The PDK used here is ASAP7 with modified .lib files: the timing, capacitance and power values were changed, while the .lef, .gds and wire RC files are unchanged. All results below are for the modified .lib, and differ from what the original PDK gives.

<file path="src/rtl/ray_jitter_gen.sv">
// ray_jitter_gen
//   Produces one pixel's stratified (jittered) sub-pixel sample set. The pixel
//   is split into a 2^GRID_LOG2 x 2^GRID_LOG2 grid of cells. Each sample's
//   offset is the cell coordinate in the top bits, with PRNG bits filling the
//   remaining fraction. Samples are walked in row-major cell order.
//
// Ports
//   clk        : single clock, rising edge
//   rst_n      : asynchronous active-low reset
//   rand_num   : 12-bit PRNG value, may change every cycle
//   start      : request one pixel's sample set (accepted only while idle)
//   busy       : high while a pixel is in progress
//   smp_valid  : sample presented (valid/ready handshake with smp_ready)
//   smp_ready  : consumer accepts the presented sample
//   smp_dx     : unsigned 0.12 x offset of the presented sample
//   smp_dy     : unsigned 0.12 y offset of the presented sample
//   smp_idx    : index of the presented sample, 0..SPP-1
//   smp_last   : smp_idx is the final sample of the pixel
//   done       : one-cycle pulse after the final sample is accepted
module ray_jitter_gen #(
    parameter int GRID_LOG2 = 1
) (
    input  logic                   clk,
    input  logic                   rst_n,
    input  logic [11:0]            rand_num,
    input  logic                   start,
    output logic                   busy,
    output logic                   smp_valid,
    input  logic                   smp_ready,
    output logic [11:0]            smp_dx,
    output logic [11:0]            smp_dy,
    output logic [2*GRID_LOG2-1:0] smp_idx,
    output logic                   smp_last,
    output logic                   done
);

    localparam int IDX_W = 2 * GRID_LOG2;
    localparam int SPP   = 1 << IDX_W;

    typedef enum logic [1:0] {
        IDLE,
        DRAW_X,
        DRAW_Y,
        PRESENT
    } state_t;

    state_t           state;
    logic [IDX_W-1:0] idx;

    // The low PRNG bits are displaced by the cell coordinate and never used.
    logic rand_lsb_unused;
    assign rand_lsb_unused = ^rand_num[GRID_LOG2-1:0];

    assign smp_idx = idx;

    always_ff @(posedge clk or negedge rst_n) begin
        if (!rst_n) begin
            state     <= IDLE;
            idx       <= '0;
            smp_dx    <= '0;
            smp_dy    <= '0;
            smp_valid <= 1'b0;
            smp_last  <= 1'b0;
            busy      <= 1'b0;
            done      <= 1'b0;
        end else begin
            done <= 1'b0;
            case (state)
                IDLE: begin
                    // The done cycle is spent in IDLE, so a start arriving
                    // with the done pulse begins the next pixel immediately.
                    if (start) begin
                        state    <= DRAW_X;
                        idx      <= '0;
                        smp_last <= 1'b0;
                        busy     <= 1'b1;
                    end
                end
                DRAW_X: begin
                    // Column bits of the index select the x cell.
                    smp_dx <= {idx[GRID_LOG2-1:0], rand_num[11:GRID_LOG2]};
                    state  <= DRAW_Y;
                end
                DRAW_Y: begin
                    // Row bits of the index select the y cell.
                    smp_dy    <= {idx[IDX_W-1:GRID_LOG2], rand_num[11:GRID_LOG2]};
                    state     <= PRESENT;
                    smp_valid <= 1'b1;
                end
                PRESENT: begin
                    // Offsets and index are frozen until the consumer takes
                    // the sample; no PRNG bits are consumed while stalled.
                    if (smp_ready) begin
                        smp_valid <= 1'b0;
                        if (smp_last) begin
                            state    <= IDLE;
                            idx      <= '0;
                            smp_last <= 1'b0;
                            busy     <= 1'b0;
                            done     <= 1'b1;
                        end else begin
                            state    <= DRAW_X;
                            idx      <= idx + IDX_W'(1);
                            // Tracks idx so smp_last stays a plain register.
                            smp_last <= (idx == IDX_W'(SPP - 2));
                        end
                    end
                end
                default: state <= IDLE;
            endcase
        end
    end

endmodule
</file>
<file path="config.mk">
export PLATFORM = asap7
export DESIGN_NAME = ray_jitter_gen
export DESIGN_NICKNAME = d
export VERILOG_FILES = /design/src/rtl/ray_jitter_gen.sv
export SDC_FILE = /design/constraint.sdc
export NUM_CORES = 1
export LEC_CHECK = 0
export BUFFER_PORTS_ARGS = -buffer_cell BUFx2_ASAP7_75t_R
export CAP_MARGIN = 30
export CORE_AREA = 3 3 8.8 10.4
export CORNER = TC
export DETAILED_ROUTE_END_ITERATION = 10
export DIE_AREA = 0 0 11.8 13.4
export PLACE_DENSITY = 0.79
export SYNTH_ARGS = -nofsm -noshare
export SYNTH_HDL_FRONTEND = slang
export SYNTH_SLANG_ARGS = --single-unit
export TC_NLDM_LIB_FILES = /design/modified/asap7sc7p5t_AO_RVT_TT_nldm_211120.lib /design/modified/asap7sc7p5t_INVBUF_RVT_TT_nldm_220122.lib /design/modified/asap7sc7p5t_OA_RVT_TT_nldm_211120.lib /design/modified/asap7sc7p5t_SIMPLE_RVT_TT_nldm_211120.lib /design/modified/asap7sc7p5t_SEQ_RVT_TT_nldm_220123.lib
</file>
<file path="constraint.sdc">
# times in ps, capacitances in fF
create_clock -name clk -period 250 [get_ports clk]
set_clock_uncertainty 20 [all_clocks]
set_input_delay 25 -clock clk [delete_from_list [all_inputs] [get_ports clk]]
set_output_delay 25 -clock clk [all_outputs]
set_load 10 [all_outputs]
</file>
<file path="asap7_excerpts/config.mk">
# Some lines of asap7/config.mk
# A value set with ?= is a default, which the design's own settings replace.
export DONT_USE_CELLS          = *x1p*_ASAP7* *xp*_ASAP7*
export DONT_USE_CELLS          += SDF* ICG*
export IO_PLACER_H             ?= M4
export IO_PLACER_V             ?= M5
export PLACE_DENSITY ?= 0.60
export MIN_ROUTING_LAYER       ?= M2
export MIN_CLK_ROUTING_LAYER   ?= M4
export MAX_ROUTING_LAYER       ?= M7
</file>
<file path="asap7_excerpts/tech.lef">
# Some lines of asap7/lef/asap7_tech_1x_201209.lef
LAYER M1
  TYPE ROUTING ;
  DIRECTION VERTICAL ;
  PITCH 0.036 ;
  WIDTH 0.018 ;
END M1
LAYER M2
  TYPE ROUTING ;
  DIRECTION HORIZONTAL ;
  WIDTH 0.018 ;
  PITCH 0.045 0.036 ;
END M2
LAYER M3
  TYPE ROUTING ;
  DIRECTION VERTICAL ;
  PITCH 0.036 ;
  WIDTH 0.018 ;
END M3
LAYER M4
  TYPE ROUTING ;
  DIRECTION HORIZONTAL ;
  PITCH 0.048 ;
  WIDTH 0.024 ;
END M4
LAYER M5
  TYPE ROUTING ;
  DIRECTION VERTICAL ;
  PITCH 0.048 ;
  WIDTH 0.024 ;
END M5
LAYER M6
  TYPE ROUTING ;
  DIRECTION HORIZONTAL ;
  PITCH 0.064 ;
  WIDTH 0.032 ;
END M6
LAYER M7
  TYPE ROUTING ;
  DIRECTION VERTICAL ;
  PITCH 0.064 ;
  WIDTH 0.032 ;
  TYPE ROUTING ;
  DIRECTION VERTICAL ;
END M7
# Some lines of asap7/lef/asap7sc7p5t_28_R_1x_220121a.lef
SITE asap7sc7p5t
  CLASS CORE ;
  SIZE 0.054 BY 0.270 ;
END asap7sc7p5t
</file>
<file path="asap7_excerpts/setRC.tcl">
# Some lines of asap7/setRC.tcl
# Resistance in kohm and capacitance in fF, per um of wire. Final timing uses extracted values instead.
set_layer_rc -layer M2 -resistance 4.62311E-02 -capacitance 1.84542E-01
set_layer_rc -layer M3 -resistance 3.63251E-02 -capacitance 1.53955E-01
set_layer_rc -layer M4 -resistance 2.03083E-02 -capacitance 1.89434E-01
set_layer_rc -layer M5 -resistance 1.93005E-02 -capacitance 1.71593E-01
set_layer_rc -layer M6 -resistance 1.18619E-02 -capacitance 1.76146E-01
set_layer_rc -layer M7 -resistance 1.25311E-02 -capacitance 1.47030E-01
set_wire_rc -signal -resistance 3.23151E-02 -capacitance 1.73323E-01
set_wire_rc -clock -resistance 5.13971E-02 -capacitance 1.44549E-01
</file>
<file path="asap7_excerpts/modified/cells.lib">
/* modified .lib (not the original values) */
/* An excerpt, not the whole library; the values are the modified ones that the flow read. Cells:
   for some kinds of gate, the type with the most total area after synthesis of the first run. Some
   cells of the worst setup path after synthesis of the first run are included. Delay tables are
   given for some arcs of that path, cut to the rows and columns near its slews and loads. Of an
   arc's conditions, only those that set its delay on the path are kept. Further tables are
   examples, with their first few index points only. All files have the units and conditions of the
   first. Everything else is left out. */
/* /design/modified/asap7sc7p5t_AO_RVT_TT_nldm_211120.lib (modified) */
library (asap7sc7p5t_AO_RVT_TT_nldm_211120) {
  delay_model : table_lookup;
  capacitive_load_unit (1,ff);
  leakage_power_unit : "1pW";
  time_unit : "1ps";
  voltage_unit : "1V";
  nom_voltage : 0.7;
  lu_table_template (delay_template_7x7_x1) {
    variable_1 : input_net_transition;
    variable_2 : total_output_net_capacitance;
  }
  power_lut_template (power_template_7x7_x1) {
    variable_1 : input_transition_time;
    variable_2 : total_output_net_capacitance;
  }
  cell (AO21x1_ASAP7_75t_R) {
    area : 0.08748;
    leakage_power () {
      value : 70.3731;
    }
    pin (Y) {
      direction : output;
      function : "(A1 * A2) + (B)";
      internal_power () {
        related_pin : "B";
        when : "(!A1 * !A2)";
        rise_power (power_template_7x7_x1) {
          index_1 ("5, 10");
          index_2 ("0.72, 1.44");
          values ( \
            "0.151608, 0.157689", \
            "0.145368, 0.151106" \
          );
        }
      }
    }
    pin (A1) {
      direction : input;
      capacitance : 0.544905;
    }
    pin (A2) {
      direction : input;
      capacitance : 0.55862;
    }
    pin (B) {
      direction : input;
      capacitance : 0.559322;
    }
  }
  cell (AO221x2_ASAP7_75t_R) {
    area : 0.16038;
    pin (Y) {
      direction : output;
      function : "(A1 * A2) + (B1 * B2) + (C)";
      timing () {
        related_pin : "B1";
        timing_sense : positive_unate;
        timing_type : combinational;
        when : "(A1 * !A2 * B2 * !C)";
        cell_rise (delay_template_7x7_x1) {
          index_1 ("10, 20, 40");
          index_2 ("1.44, 2.88, 5.76");
          values ( \
            "30.1881, 34.5169, 41.68", \
            "33.4183, 37.7359, 44.8904", \
            "39.7977, 44.1104, 51.4379" \
          );
        }
      }
    }
    pin (A1) {
      direction : input;
      capacitance : 0.461923;
    }
    pin (A2) {
      direction : input;
      capacitance : 0.428391;
    }
    pin (B1) {
      direction : input;
      capacitance : 0.507208;
    }
    pin (B2) {
      direction : input;
      capacitance : 0.475022;
    }
    pin (C) {
      direction : input;
      capacitance : 0.471657;
    }
  }
}
/* /design/modified/asap7sc7p5t_INVBUF_RVT_TT_nldm_220122.lib (modified) */
library (asap7sc7p5t_INVBUF_RVT_TT_nldm_211120) {
  lu_table_template (delay_template_7x7_x1) {
    variable_1 : input_net_transition;
    variable_2 : total_output_net_capacitance;
  }
  cell (BUFx6f_ASAP7_75t_R) {
    area : 0.1458;
    leakage_power () {
      value : 356.067;
    }
    pin (Y) {
      direction : output;
      function : "A";
      timing () {
        related_pin : "A";
        timing_sense : positive_unate;
        timing_type : combinational;
        cell_rise (delay_template_7x7_x1) {
          index_1 ("5, 10");
          index_2 ("2.88, 5.76");
          values ( \
            "11.6042, 13.5172", \
            "12.9717, 14.8808" \
          );
        }
      }
    }
    pin (A) {
      direction : input;
      capacitance : 1.05853;
    }
  }
  cell (INVx1_ASAP7_75t_R) {
    area : 0.04374;
    leakage_power () {
      value : 31.7185;
    }
    pin (Y) {
      direction : output;
      function : "!A";
      timing () {
        related_pin : "A";
        timing_sense : negative_unate;
        timing_type : combinational;
        cell_rise (delay_template_7x7_x1) {
          index_1 ("10, 20, 40, 80");
          index_2 ("5.76, 11.52, 23.04");
          values ( \
            "29.3128, 52.4703, 98.7095", \
            "33.1067, 56.1426, 102.516", \
            "40.7611, 63.7633, 109.954", \
            "55.406, 79.5123, 125.491" \
          );
        }
      }
    }
    pin (A) {
      direction : input;
      capacitance : 0.452547;
    }
  }
}
/* /design/modified/asap7sc7p5t_OA_RVT_TT_nldm_211120.lib (modified) */
library (asap7sc7p5t_OA_RVT_TT_nldm_211120) {
  lu_table_template (delay_template_7x7_x1) {
    variable_1 : input_net_transition;
    variable_2 : total_output_net_capacitance;
  }
  cell (OA21x2_ASAP7_75t_R) {
    area : 0.10206;
    leakage_power () {
      value : 131.588;
    }
    pin (Y) {
      direction : output;
      function : "(A1 * B) + (A2 * B)";
      timing () {
        related_pin : "A1";
        timing_sense : positive_unate;
        timing_type : combinational;
        cell_rise (delay_template_7x7_x1) {
          index_1 ("5, 10, 20");
          index_2 ("1.44, 2.88");
          values ( \
            "16.6176, 19.523", \
            "17.8158, 20.7193", \
            "20.4237, 23.2831" \
          );
        }
      }
    }
    pin (A1) {
      direction : input;
      capacitance : 0.482575;
    }
    pin (A2) {
      direction : input;
      capacitance : 0.508855;
    }
    pin (B) {
      direction : input;
      capacitance : 0.498209;
    }
  }
}
/* /design/modified/asap7sc7p5t_SIMPLE_RVT_TT_nldm_211120.lib (modified) */
library (asap7sc7p5t_SIMPLE_RVT_TT_nldm_211120) {
  lu_table_template (delay_template_7x7_x1) {
    variable_1 : input_net_transition;
    variable_2 : total_output_net_capacitance;
  }
  power_lut_template (power_template_7x7_x1) {
    variable_1 : input_transition_time;
    variable_2 : total_output_net_capacitance;
  }
  cell (AND2x2_ASAP7_75t_R) {
    area : 0.08748;
    pin (Y) {
      direction : output;
      function : "(A * B)";
      timing () {
        related_pin : "B";
        timing_sense : positive_unate;
        timing_type : combinational;
        cell_rise (delay_template_7x7_x1) {
          index_1 ("40, 80, 160");
          index_2 ("1.44, 2.88");
          values ( \
            "33.8553, 38.1082", \
            "41.6733, 45.9725", \
            "51.9514, 56.4871" \
          );
        }
      }
    }
    pin (A) {
      direction : input;
      capacitance : 0.478493;
    }
    pin (B) {
      direction : input;
      capacitance : 0.521059;
    }
  }
  cell (AND3x1_ASAP7_75t_R) {
    area : 0.08748;
    leakage_power () {
      value : 61.4636;
    }
    pin (Y) {
      direction : output;
      function : "(A * B * C)";
      internal_power () {
        related_pin : "C";
        rise_power (power_template_7x7_x1) {
          index_1 ("5, 10, 20");
          index_2 ("0.72, 1.44, 2.88");
          values ( \
            "0.0961498, 0.100344, 0.104852", \
            "0.092988, 0.09699, 0.101525", \
            "0.0883267, 0.0919577, 0.0942104" \
          );
        }
      }
    }
    pin (A) {
      direction : input;
      capacitance : 0.583857;
    }
    pin (B) {
      direction : input;
      capacitance : 0.547485;
    }
    pin (C) {
      direction : input;
      capacitance : 0.546767;
    }
  }
  cell (NAND2x1_ASAP7_75t_R) {
    area : 0.08748;
    leakage_power () {
      value : 49.2672;
    }
    pin (Y) {
      direction : output;
      function : "(!A) + (!B)";
      timing () {
        related_pin : "A";
        timing_sense : negative_unate;
        timing_type : combinational;
        cell_rise (delay_template_7x7_x1) {
          index_1 ("5, 10");
          index_2 ("0.72, 1.44, 2.88");
          values ( \
            "9.96202, 12.8076, 18.3579", \
            "11.6088, 14.5478, 20.0796" \
          );
        }
      }
    }
    pin (A) {
      direction : input;
      capacitance : 0.901067;
    }
    pin (B) {
      direction : input;
      capacitance : 0.901201;
    }
  }
  cell (NOR2x2_ASAP7_75t_R) {
    area : 0.1458;
    leakage_power () {
      value : 83.7043;
    }
    pin (Y) {
      direction : output;
      function : "(!A * !B)";
      timing () {
        related_pin : "A";
        timing_sense : negative_unate;
        timing_type : combinational;
        cell_rise (delay_template_7x7_x1) {
          index_1 ("5, 10, 20");
          index_2 ("1.44, 2.88");
          values ( \
            "10.3672, 13.5468", \
            "12.0251, 15.2253", \
            "14.6402, 18.2147" \
          );
        }
      }
    }
    pin (A) {
      direction : input;
      capacitance : 1.83425;
    }
    pin (B) {
      direction : input;
      capacitance : 1.94829;
    }
  }
  cell (OR4x1_ASAP7_75t_R) {
    area : 0.10206;
    leakage_power () {
      value : 47.9665;
    }
    pin (Y) {
      direction : output;
      function : "(A) + (B) + (C) + (D)";
      timing () {
        related_pin : "A";
        timing_sense : positive_unate;
        timing_type : combinational;
        cell_rise (delay_template_7x7_x1) {
          index_1 ("5, 10, 20");
          index_2 ("0.72, 1.44");
          values ( \
            "17.9503, 22.0277", \
            "20.2046, 24.2627", \
            "24.0814, 28.1419" \
          );
        }
      }
    }
    pin (A) {
      direction : input;
      capacitance : 0.560404;
    }
    pin (B) {
      direction : input;
      capacitance : 0.518744;
    }
    pin (C) {
      direction : input;
      capacitance : 0.51491;
    }
    pin (D) {
      direction : input;
      capacitance : 0.533198;
    }
  }
  cell (TIEHIx1_ASAP7_75t_R) {
    area : 0.04374;
    leakage_power () {
      value : 0.552405;
    }
    pin (H) {
      direction : output;
      function : "1";
    }
  }
}
/* /design/modified/asap7sc7p5t_SEQ_RVT_TT_nldm_220123.lib (modified) */
library (asap7sc7p5t_SEQ_RVT_TT_nldm_220123) {
  lu_table_template (delay_template_7x7) {
    variable_1 : input_net_transition;
    variable_2 : total_output_net_capacitance;
  }
  power_lut_template (passive_power_template_7x1) {
    variable_1 : input_transition_time;
  }
  cell (DFFASRHQNx1_ASAP7_75t_R) {
    area : 0.37908;
    leakage_power () {
      value : 155.82;
    }
    pin (QN) {
      direction : output;
      function : "IQN";
      timing () {
        related_pin : "CLK";
        timing_sense : non_unate;
        timing_type : rising_edge;
        cell_fall (delay_template_7x7) {
          index_1 ("5, 10");
          index_2 ("1.44, 2.88, 5.76");
          values ( \
            "52.901, 61.1667, 73.3872", \
            "54.4707, 62.7403, 74.9608" \
          );
        }
      }
    }
    pin (CLK) {
      direction : input;
      capacitance : 0.337916;
      internal_power () {
        when : "(!D * !RESETN * !SETN * !QN)";
        rise_power (passive_power_template_7x1) {
          index_1 ("5, 10");
          values ( \
            "0.293715, 0.290519" \
          );
        }
      }
    }
    pin (D) {
      direction : input;
      capacitance : 0.410026;
    }
    pin (RESETN) {
      direction : input;
      capacitance : 0.540047;
    }
    pin (SETN) {
      direction : input;
      capacitance : 0.787999;
    }
    ff (IQN,IQNN) {
      clear : "!SETN";
      clocked_on : "CLK";
      next_state : "!D";
      preset : "!RESETN";
    }
  }
}
</file>
# results with the modified .lib
Word-level counts from Yosys, hierarchy flattened:

Index checks and enable logic that the tools add are counted.

* register bits: 32
* output and inout bits: 30
* logic and storage cells: 44
* input port bits: 16

* $add $sub $neg: 1
* equal/unequal tests: 7
* muxes and demuxes: 21
* reduce and logical (&&, ||, !) cells: 7

Operators with widths (number)
* $mux W1: 11
* $mux W2: 5
* $pmux W2 S4: 1
* $eq A2 B2 Y1 const B: 3
* $ne A2 B2 Y1 const B: 3
* $pmux W1 S2: 3
* $pmux W2 S2: 1
* $reduce_and A2 Y1: 2
* $reduce_and A4 Y1: 1
* $reduce_bool A2 Y1: 2
* $reduce_and A3 Y1: 1
* $add A2 B1 Y2 const B: 1
* $eq A2 B1 Y1 const B: 1
* $logic_not A2 Y1: 1

Logic depth before layout (Yosys ltp):

Gate-level depths: netlist of the first run.

* word-level depth: 4
* mapped depth: 5
* mapped depth without buffers: 3

Worst setup path after synthesis of the first run:

No wires, ideal clock.

* kind: reg2reg
* start point: register idx[0] (netlist: smp_idx[0])
* end point: register idx[1] (netlist: smp_idx[1])
* slack: 25.3 ps
* required time: 209.4 ps
* arrival time: 184.1 ps
* path buffers: 0
* clock period less this slack: 224.7 ps
* library setup time: 20.6 ps
* stages on the path, launching flop included: 4
* cell sequence: DFFASRHQNx1 > INVx1 > AND2x2 > AO221x2

* longest elaborated chain between the ends: 4

RTL lines
* start, declared: RTL line 48 `logic [IDX_W-1:0] idx;`
* start signal, assigned: RTL line 103 `idx <= idx + IDX_W'(1);`
* $add A2 B1 Y2: RTL line 103
* $mux W2: RTL line 95 `if (smp_last) begin`
* $mux W2: RTL line 93 `if (smp_ready) begin`
* $pmux W2 S2: RTL line 68 `case (state)`

Every way passes these cells. The select of a mux whose other input is x is not followed.
A chain may end at the register's enable or synchronous reset.

Worst setup path in the final report of the first run:

* start point: register state[1]
* end point: register smp_dy[9]

* longest elaborated chain between the ends: 1

RTL lines
* start, declared: RTL line 47 `state_t state;`
* start signal, assigned: RTL line 58 `state <= IDLE;`
* start signal, assigned: RTL line 73 `state <= DRAW_X;`
* start signal, assigned: RTL line 82 `state <= DRAW_Y;`
* $eq A2 B2 Y1: RTL line 68
* end signal, assigned: RTL line 86 `smp_dy <= {idx[IDX_W-1:GRID_LOG2], rand_num[11:GRID_LOG2]};`
* end, declared: RTL line 31 `output logic [11:0] smp_dy,`

Every way passes these cells.

Cells and area after synthesis of the first run, for the excerpt's cell types:

Cells by type
* DFFASRHQNx1: number 32, total area 12.131 um^2
* AO21x1: number 27, total area 2.362 um^2
* AND3x1: number 22, total area 1.925 um^2
* INVx1: number 31, total area 1.356 um^2
* OA21x2: number 5, total area 0.510 um^2
* NAND2x1: number 4, total area 0.350 um^2
* BUFx6f: number 2, total area 0.292 um^2
* AO221x2: number 1, total area 0.160 um^2
* NOR2x2: number 1, total area 0.146 um^2
* OR4x1: number 1, total area 0.102 um^2
* AND2x2: number 1, total area 0.087 um^2
* TIEHIx1: number 1, total area 0.044 um^2
* types not in the excerpt (10): number 15, total area 1.502 um^2
* all cells: number 143, total area 20.966 um^2

Cell delays on the worst setup path before layout of the first run:

No wires, ideal clock.

* kind: reg2reg
* launch clock arrival: 0.0 ps

Arc by arc
* DFFASRHQNx1: pins CLK -> QN, edges rise -> fall, input transition 0.0 ps, fanout 4, load 1.98 fF, arc delay 54.4 ps, output arrival 54.4 ps
* INVx1: pins A -> Y, edges fall -> rise, input transition 28.8 ps, fanout 4, load 11.54 fF, arc delay 59.6 ps, output arrival 114.0 ps
* AND2x2: pins B -> Y, edges rise -> rise, input transition 105.3 ps, fanout 1, load 0.51 fF, arc delay 42.1 ps, output arrival 156.1 ps
* AO221x2: pins B1 -> Y, edges rise -> rise, input transition 12.8 ps, fanout 1, load 0.41 fF, arc delay 28.0 ps, output arrival 184.1 ps

* arrival time: 184.1 ps
* required time: 209.4 ps
* slack: 25.3 ps

# results with the modified .lib
==> results of run 1 <==
synth_stat cells:
cell / instances
OA21x2: 5
NAND2x1: 4
OA22x2: 1
BUFx6f: 2
AO221x2: 1
INVx3: 1
AO21x1: 27
INVx2: 1
TIEHIx1: 1
AOI21x1: 1
BUFx2: 3
AND3x1: 22
AO32x2: 1
AND4x1: 2
INVx1: 31
AND3x4: 1
INVx4: 1
AND2x2: 1
DFFASRHQNx1: 32
OR4x1: 1
BUFx3: 3
NOR2x2: 1
routing by layer:
layer,vias to the layer above,routed length (um),GRT usage (%)
M1,592,-,-
M2,782,136,6.10
M3,112,236,7.41
M4,39,72,3.09
M5,0,54,2.63
M6,0,0,0
M7,-,0,0
worst max path at each step:
stage / cells after the start / startpoint / slack [ps] / to
after floorplan: 3 / smp_idx[0] / 25 / smp_idx[1]
after global placement: 4 / state[1] / 23 / smp_dy[8]
after detailed placement: 4 / state[1] / 19 / smp_dy[9]
after CTS: 4 / state[1] / 16 / smp_dy[9]
after global routing: 4 / state[1] / 9 / smp_dy[9]
final: 4 / state[1] / 17 / smp_dy[9]
registers in the layout, summed over array words and instances, names as in the netlist:
signal and flops:
smp_dx 12, smp_valid 1, smp_dy 12, state 2
smp_idx 2, done 1, busy 1, smp_last 1
what timing repair did:
item                                   CTS  global route
hold buffers                             7             1
setup endpoints to repair                0             0
endpoints found under the hold margin   36             3
resized for setup                        0             0
layout by cell type (no fill, tap or decap), drive strengths merged:
cell type  count
BUF           61
INV           35
DFFASRHQN     32
TIEHI         32
AO21          27
AND3          23
OA21           5
NAND2          4
AND4           2
OR4            1
NOR2           1
AOI21          1
AO32           1
OA22           1
AND2           1
AO221          1
where the power goes:
group,internal [mW],switching [mW]
Sequential,0.277,0.0222
Combinational,0.217,0.414
Clock,0.0333,0.0380
Total,0.527,0.474
area by class of cell:
cell class                      count  area [sq um]  area share [%]
Timing Repair Buffer               55          4.05            14.6
Multi-Input combinational cell     68          6.44            23.3
Sequential cell                    32          12.1            43.8
Tap cell                           52          1.52            5.48
Inverter                           34          1.57            5.69
Clock inverter                      1        0.0437           0.158
Tie cell                           32          1.40            5.06
Clock buffer                        6         0.510            1.84
logic make-up after synthesis:
kind of cell | after synthesis | synth area share [%]
buffers and inverters | 42 | 11.2
AND/OR/NAND/NOR | 32 | 14.4
other | 1 | 0.209
flip-flops | 32 | 57.9
AO/OA/AOI/OAI | 36 | 16.3
metrics by stage:
step / hold slack, ps / area (sq um) / power (mW) / cells
2_1_floorplan: -14.3 / 22.3 / 0.831 / 174
3_3_place_gp: 18.4 / 26.5 / 0.929 / 265
3_5_place_dp: 19.1 / 26.5 / 0.937 / 265
4_1_cts: 0.364 / 27.6 / 1.01 / 279
5_1_grt: 0.0207 / 27.7 / 1.03 / 280
6_report: 2.24 / 27.7 / 1.00 / 280
worst max-delay path: cells and delay by family (launching register included):
family | cells | cell delay [ps]
flip-flops | 1 | 56
AND/OR/NAND/NOR | 1 | 51
AO/OA/AOI/OAI | 1 | 33
buffers and inverters | 2 | 53
==> out/results.ini, run 1 <==
[critical_path]
crit_path_start_kind = register
cp_slowest_stage_delay_ps = 56
arrival_ps = 232
r2r_start = state[1]
worst-r2r-cell-count = 4
criticalPathCategory = reg -> reg
required_ps = 249
cp_cell_sequence = BUFx3 > INVx4 > NAND2x1 > AO21x1
critical_path.max_fanout = 17
crit_path_end_kind = register
r2r_setup_slack_ps = 17
cp_slowest_cell = DFFASRHQNx1
rr_endpoint = smp_dy[9]

[layout]
antenna_cells = 0
layout-drive-gt1-share_pct = 32.9
finish.utilization_pct = 68.9
fillers = 231
final_nets = 244
areaGrowthSynthToFinish_pct = 32.0

[timing]
max_freq_ghz = 4.29
finalCritPeriodShare_pct = 93.3
drv_slew = 0
min_period_ps = 233
finalSetupTns_ps = 0
rsz0062_at_grt = false
setup_viol = 0
hold_viol_final = 0
tightestPinTransition_ps = 92.8
slew_headroom_pct = 71.0
fin_ws_ps = 16.8

[detailed_routing]
ant_nets = 0
drt-total-wl_um = 499
vias_per_cell = 5.45
post_drt_wl_per_cell_um = 1.78
dr.pass1.iters = 4
drc_errors = 0
drt_iter0_markers = 50
num_vias = 1525

[floorplanning]
die_h_um = 13.4
core_sq_um = 40.2
num_rows = 26
start_util_pct = 52.2
ios = 46
die_w_um = 11.8
dieArea_sq_um = 158

[logic_synthesis]
avgSynthCellArea_sq_um = 0.147
ys_ff_latch = 32
ys_seq_area_share_pct = 57.9
synth_area_sq_um = 21.0
synth_top_area_share_pct = 57.9
ys_types = 22
yosys_warnings = 1
synth_top_area_cell = DFFASRHQNx1
synth_area_leaders = DFFASRHQNx1 58%, AO21x1 11%, AND3x1 9.2%, INVx1 6.5%, OA21x2 2.4%
syn_inst = 143

[clock_tree]
htreeDepth = 2
cts.sinks = 32
clkLatencyLatePin_ps = 36
cts_root_buf = BUFx2
cts_max_path_buffers = 2
cts_tree = built
cts_buffers = 5
postCtsSetupBuffers = 0
clk_pin_slew_ps = 19

[place]
hpwlAfterDp_um = 405
gp_congestion = 0.529
portBuffers = 44
dp_slack_ps = 18.7

[hold_path]
hold_end = smp_dy[2]
worstHoldPathCells = 3
min_from = rand_num[3]
worstHoldPathType = in -> reg

[global_route]
grt_pass1_wl_um = 760
globalRouteOverflowTotal = 0
grt.total_usage_pct = 3.88
grt_pass1_vias = 1515
grt_max_degree = 33

[outcome]
status = finished, final reports clean

[power_and_ir_drop]
powerDensity_nw_per_um2 = 36200
leakage_nw = 11.1
peakVddDrop_v = 0.0142

[job]
max-cap-violations = 0

No activity file was read; power rests on OpenSTA's default activity.
==> run 2, diff against run 1 <==
CORE_AREA = 3 3 9.1 10.8   (was 3 3 8.8 10.4)
DIE_AREA = 0 0 12.1 13.8   (was 0 0 11.8 13.4)
PLACE_DENSITY = 0.75   (was 0.79)
clock period = 200 ps   (was 250 ps; I/O delays follow)
# results with the modified .lib
==> out/results.ini, run 2 (synthesis gave the netlist of run 1 again) <==
[clock_tree]
cts_max_path_buffers = 2
cts_tree = built
cts_root_buf = BUFx2
cts_buffers = 5
clk_pin_slew_ps = 19
clkLatencyLatePin_ps = 36
htreeDepth = 2
cts.sinks = 32

[place]
portBuffers = 44
dp.cells = 277
hpwlAfterDp_um = 398
gp_congestion = 0.490

[detailed_routing]
num_vias = 1650
ant_nets = 0
wl_m2_um = 156
wl_m3_um = 262
vias_per_cell = 5.37
dr.pass1.iters = 4
post_drt_wl_per_cell_um = 1.69
drc_errors = 0
drt-total-wl_um = 518
wl_m4_um = 61
drt_iter0_markers = 53

[layout]
layout_common_cells = 68 x BUFx2, 32 x DFFASRHQNx1, 32 x TIEHIx1
fillers = 262
antenna_cells = 0
layout_commonest_cell = BUFx2
layout.cells.non_filler = 307
top_regs = smp_dx (12), smp_dy (12)
final_nets = 267
finish.utilization_pct = 66.0
layout-drive-gt1-share_pct = 41.0
areaGrowthSynthToFinish_pct = 43.9

[critical_path]
cp.depth = 4
worst-r2r-cell-count = 4
critPathTopFamily = flip-flops
required_ps = 203
cp_slowest_cell = DFFASRHQNx1
crit_path_end_kind = register
crit_path_start = state[1]
rr_endpoint = smp_last
crit_buf_inv = 1
crit_path_start_kind = register
r2r_setup_slack_ps = 2
critical_path.max_fanout = 5
cp_slowest_stage_delay_ps = 62
endpoint = smp_last
criticalPathCategory = reg -> reg
r2r_start = state[1]
arrival_ps = 200
cp_cell_sequence = BUFx3 > NOR2x2 > AND3x1 > AO32x2

[timing]
hold-worst-slack_ps = 5.06
hold_viol_final = 0
tightestPinTransition_ps = 83.1
slew_headroom_pct = 74.0
rsz0062_at_grt = true
max_freq_ghz = 5.06
setup_viol = 0
finalSetupTns_ps = 0
drv_slew = 0
finalCritPeriodShare_pct = 98.9
min_period_ps = 198

[outcome]
status = finished, final reports clean

[floorplanning]
ios = 46
start_util_pct = 45.9
num_rows = 28
die_h_um = 13.8
core_sq_um = 45.7
die_w_um = 12.1
dieArea_sq_um = 167

[power_and_ir_drop]
finalPower_mw = 1.33
peakVddDrop_v = 0.00709
powerDensity_nw_per_um2 = 44100
leakage_nw = 13.7

[hold_path]
worstHoldPathType = in -> reg

[global_route]
globalRouteOverflowTotal = 0
grt.total_usage_pct = 3.84
grt_max_degree = 33
grt_pass1_vias = 1604
grt_pass1_wl_um = 796

[job]
max-cap-violations = 0

-- run 2: changes by cell type in the layout (fill, tap and decap cells not counted), sizes merged --
cell / change
BUF: +23
-- run 2: worst min-delay path by stage --
stage	from	endpoint	slack [ps]	cells after the start
global route	start	state[0]	3	4
detailed placement	rst_n	smp_dx[10]	15	1
CTS	smp_ready	smp_valid	3	4
finish	smp_ready	smp_valid	5	4
global placement	rst_n	smp_dx[8]	14	1
floorplan	rst_n	busy	-19	0
-- run 2: metal layers --
layer	GRT usage (%)	share of wire, %
M5	2.09	7.1
M4	2.59	12
M3	7.91	51
M2	6.26	30
M6	0	0
M7	0	0
-- run 2: where the power goes --
part / switching [mW] / internal (mW) / total [mW]
clock: 0.0486 / 0.0416 / 0.0902
sequential: 0.0279 / 0.347 / 0.375
combinational: 0.534 / 0.332 / 0.866
-- run 2: cell type report --
class | instances | area, sq um | share of cell area (%)
tap | 56 | 1.63 | 5.41
clock inverter | 1 | 0.0437 | 0.145
sequential | 32 | 12.1 | 40.2
clock buffer | 6 | 0.510 | 1.69
multi-input combinational | 68 | 6.56 | 21.7
tie | 32 | 1.40 | 4.64
inverter | 34 | 1.69 | 5.61
timing repair buffer | 78 | 6.20 | 20.5
-- run 2: stage by stage --
step	cell area, sq um	setup slack (ps)
finish	30.2	2.23
CTS	29.6	1.74
detailed placement	27.6	-3.53
global route	30.2	-0.0965
global placement	27.6	-1.18
floorplan	22.4	5.50
-- run 2: what timing repair did --
item,CTS,global route
setup buffers,1,3
setup endpoints to repair,12,20
gates resized for setup,2,10
endpoints found under the hold margin,57,0
pin swaps,0,3
hold buffers,19,0
-- run 2: worst min-delay path: stages --
cell,delay [ps]
BUFx2,10
BUFx2,17
AO21x1,20
NAND2x1,7
==> run 3, diff against run 2 <==
SETUP_SLACK_MARGIN = 10.0   (was default)
# results with the modified .lib
==> out/results.ini, run 3 (synthesis gave the netlist of run 1 again) <==
[outcome]
status = finished, final reports clean

[timing]
finalCritPeriodShare_pct = 97.7
drv_slew = 0
hold_viol_final = 0
setup_viol = 0
min_period_ps = 195
tightestPinTransition_ps = 82.9
slew_headroom_pct = 74.1
fin_ws_ps = 4.50
rsz0062_at_grt = true
finalSetupTns_ps = 0
max_freq_ghz = 5.12

[clock_tree]
cts_root_buf = BUFx2
cts_max_path_buffers = 2
clk_pin_slew_ps = 19
htreeDepth = 2
clkLatencyLatePin_ps = 37
cts_buffers = 5
cts.sinks = 32
cts_tree = built

[job]
max-cap-violations = 0

[place]
portBuffers = 44
dp.cells = 277
placed_cell_area_sq_um = 27.6
hpwlAfterDp_um = 398
dp_slack_ps = -3.53
gp_congestion = 0.490

[layout]
layout-drive-gt1-share_pct = 42.2
antenna_cells = 0
layout_common_cells = 68 x BUFx2, 32 x DFFASRHQNx1, 32 x TIEHIx1
final_nets = 272
finish.utilization_pct = 67.5
layout_commonest_cell = BUFx2
top_regs = smp_dx (12), smp_dy (12)
design_area_sq_um = 30.9
areaGrowthSynthToFinish_pct = 47.2
layout.cells.non_filler = 312

[critical_path]
arrival_ps = 198
cp_cell_sequence = BUFx6f > NOR2x2 > AND3x1 > AO32x2
required_ps = 203
criticalPathCategory = reg -> reg
crit_path_end_kind = register
r2r_setup_slack_ps = 5
worst-r2r-cell-count = 4
critical_path.max_fanout = 5
crit_path_start_kind = register
cp_slowest_cell = DFFASRHQNx1
cp_slowest_stage_delay_ps = 63

[floorplanning]
core_sq_um = 45.7
die_h_um = 13.8
die_w_um = 12.1
num_rows = 28
ios = 46
dieArea_sq_um = 167
start_util_pct = 45.9

[power_and_ir_drop]
powerDensity_nw_per_um2 = 43900
leakage_nw = 14.4
p_clk_share_pct = 6.7
p_comb_share_pct = 65.8
switching_share_pct = 45.4
pwr-share-seq_pct = 27.6
p_int_mw = 0.740
peakVddDrop_v = 0.00713
p_sw_mw = 0.615

[global_route]
grt_pass1_wl_um = 807
globalRouteOverflowTotal = 0
grt_max_degree = 33
grt_pass1_vias = 1636
grt.total_usage_pct = 3.88

[hold_path]
worstHoldPathType = in -> reg
worstHoldPathCells = 4

[detailed_routing]
drt-total-wl_um = 526
drc_errors = 0
dr.pass1.iters = 4
post_drt_wl_per_cell_um = 1.69
ant_nets = 0
num_vias = 1667
wl_m4_um = 61
drt_iter0_markers = 47
vias_per_cell = 5.34
wl_m3_um = 267
wl_m2_um = 158

[run 3: timing repair]
item	4_1_cts	5_1_grt
hold buffers	20	0
endpoints found under the setup margin	26	24
hold endpoints to repair	57	0
setup buffers	6	2
pin swaps	1	0
gates resized for setup	9	5
[run 3: routing by layer]
metal | track usage (%) | part of all wire, % | vias to the layer above
M4 | 2.59 | 12 | 39
M7 | 0 | 0 | -
M3 | 7.97 | 51 | 102
M2 | 6.38 | 30 | 872
M6 | 0 | 0 | 2
M1 | - | - | 648
M5 | 2.09 | 7.2 | 4
[run 3: power groups by stage]
| stage | clock (mW) | sequential, mW | combinational, mW |
|---|---|---|---|
| 2_1_floorplan | 0 | 0.375 | 0.665 |
| 3_3_place_gp | 0 | 0.381 | 0.827 |
| 3_5_place_dp | 0 | 0.382 | 0.830 |
| 4_1_cts | 0.0914 | 0.374 | 0.879 |
| 5_1_grt | 0.0973 | 0.378 | 0.925 |
| 6_report | 0.0903 | 0.374 | 0.891 |
[run 3: final cells by class]
class                      count  area (sq um)
fill                         260          14.9
sequential                    32          12.1
timing repair buffer          83          6.69
multi-input combinational     68          6.56
inverter                      34          1.90
tap                           56          1.63
tie                           32          1.40
clock buffer                   6         0.510
clock inverter                 1        0.0437
[run 3: worst max-delay path: cells and delay by family, from the launching register on]
| kind | cells | cell delay (ps) |
|---|---|---|
| AOI/OAI and AO/OA | 1 | 30 |
| buffers and inverters | 1 | 20 |
| DFF | 1 | 63 |
| and+or+nand+nor | 2 | 48 |
[run 3: path summary, 6_finish.rpt]
kind / startpoint / to
min in group asynchronous: rst_n / smp_dx[6]
hold reg to reg: smp_valid / smp_valid
max in group asynchronous: rst_n / smp_dy[0]
setup reg to reg: state[0] / smp_last
hold / removal: start / state[0]
setup / recovery: state[0] / smp_last
[run 3: through the flow]
stage | hold slack [ps] | power (mW)
6_report | 5.86 | 1.35
5_1_grt | 3.13 | 1.40
4_1_cts | 5.03 | 1.34
2_1_floorplan | -19.3 | 1.04
3_5_place_dp | 14.9 | 1.21
3_3_place_gp | 14.1 | 1.21
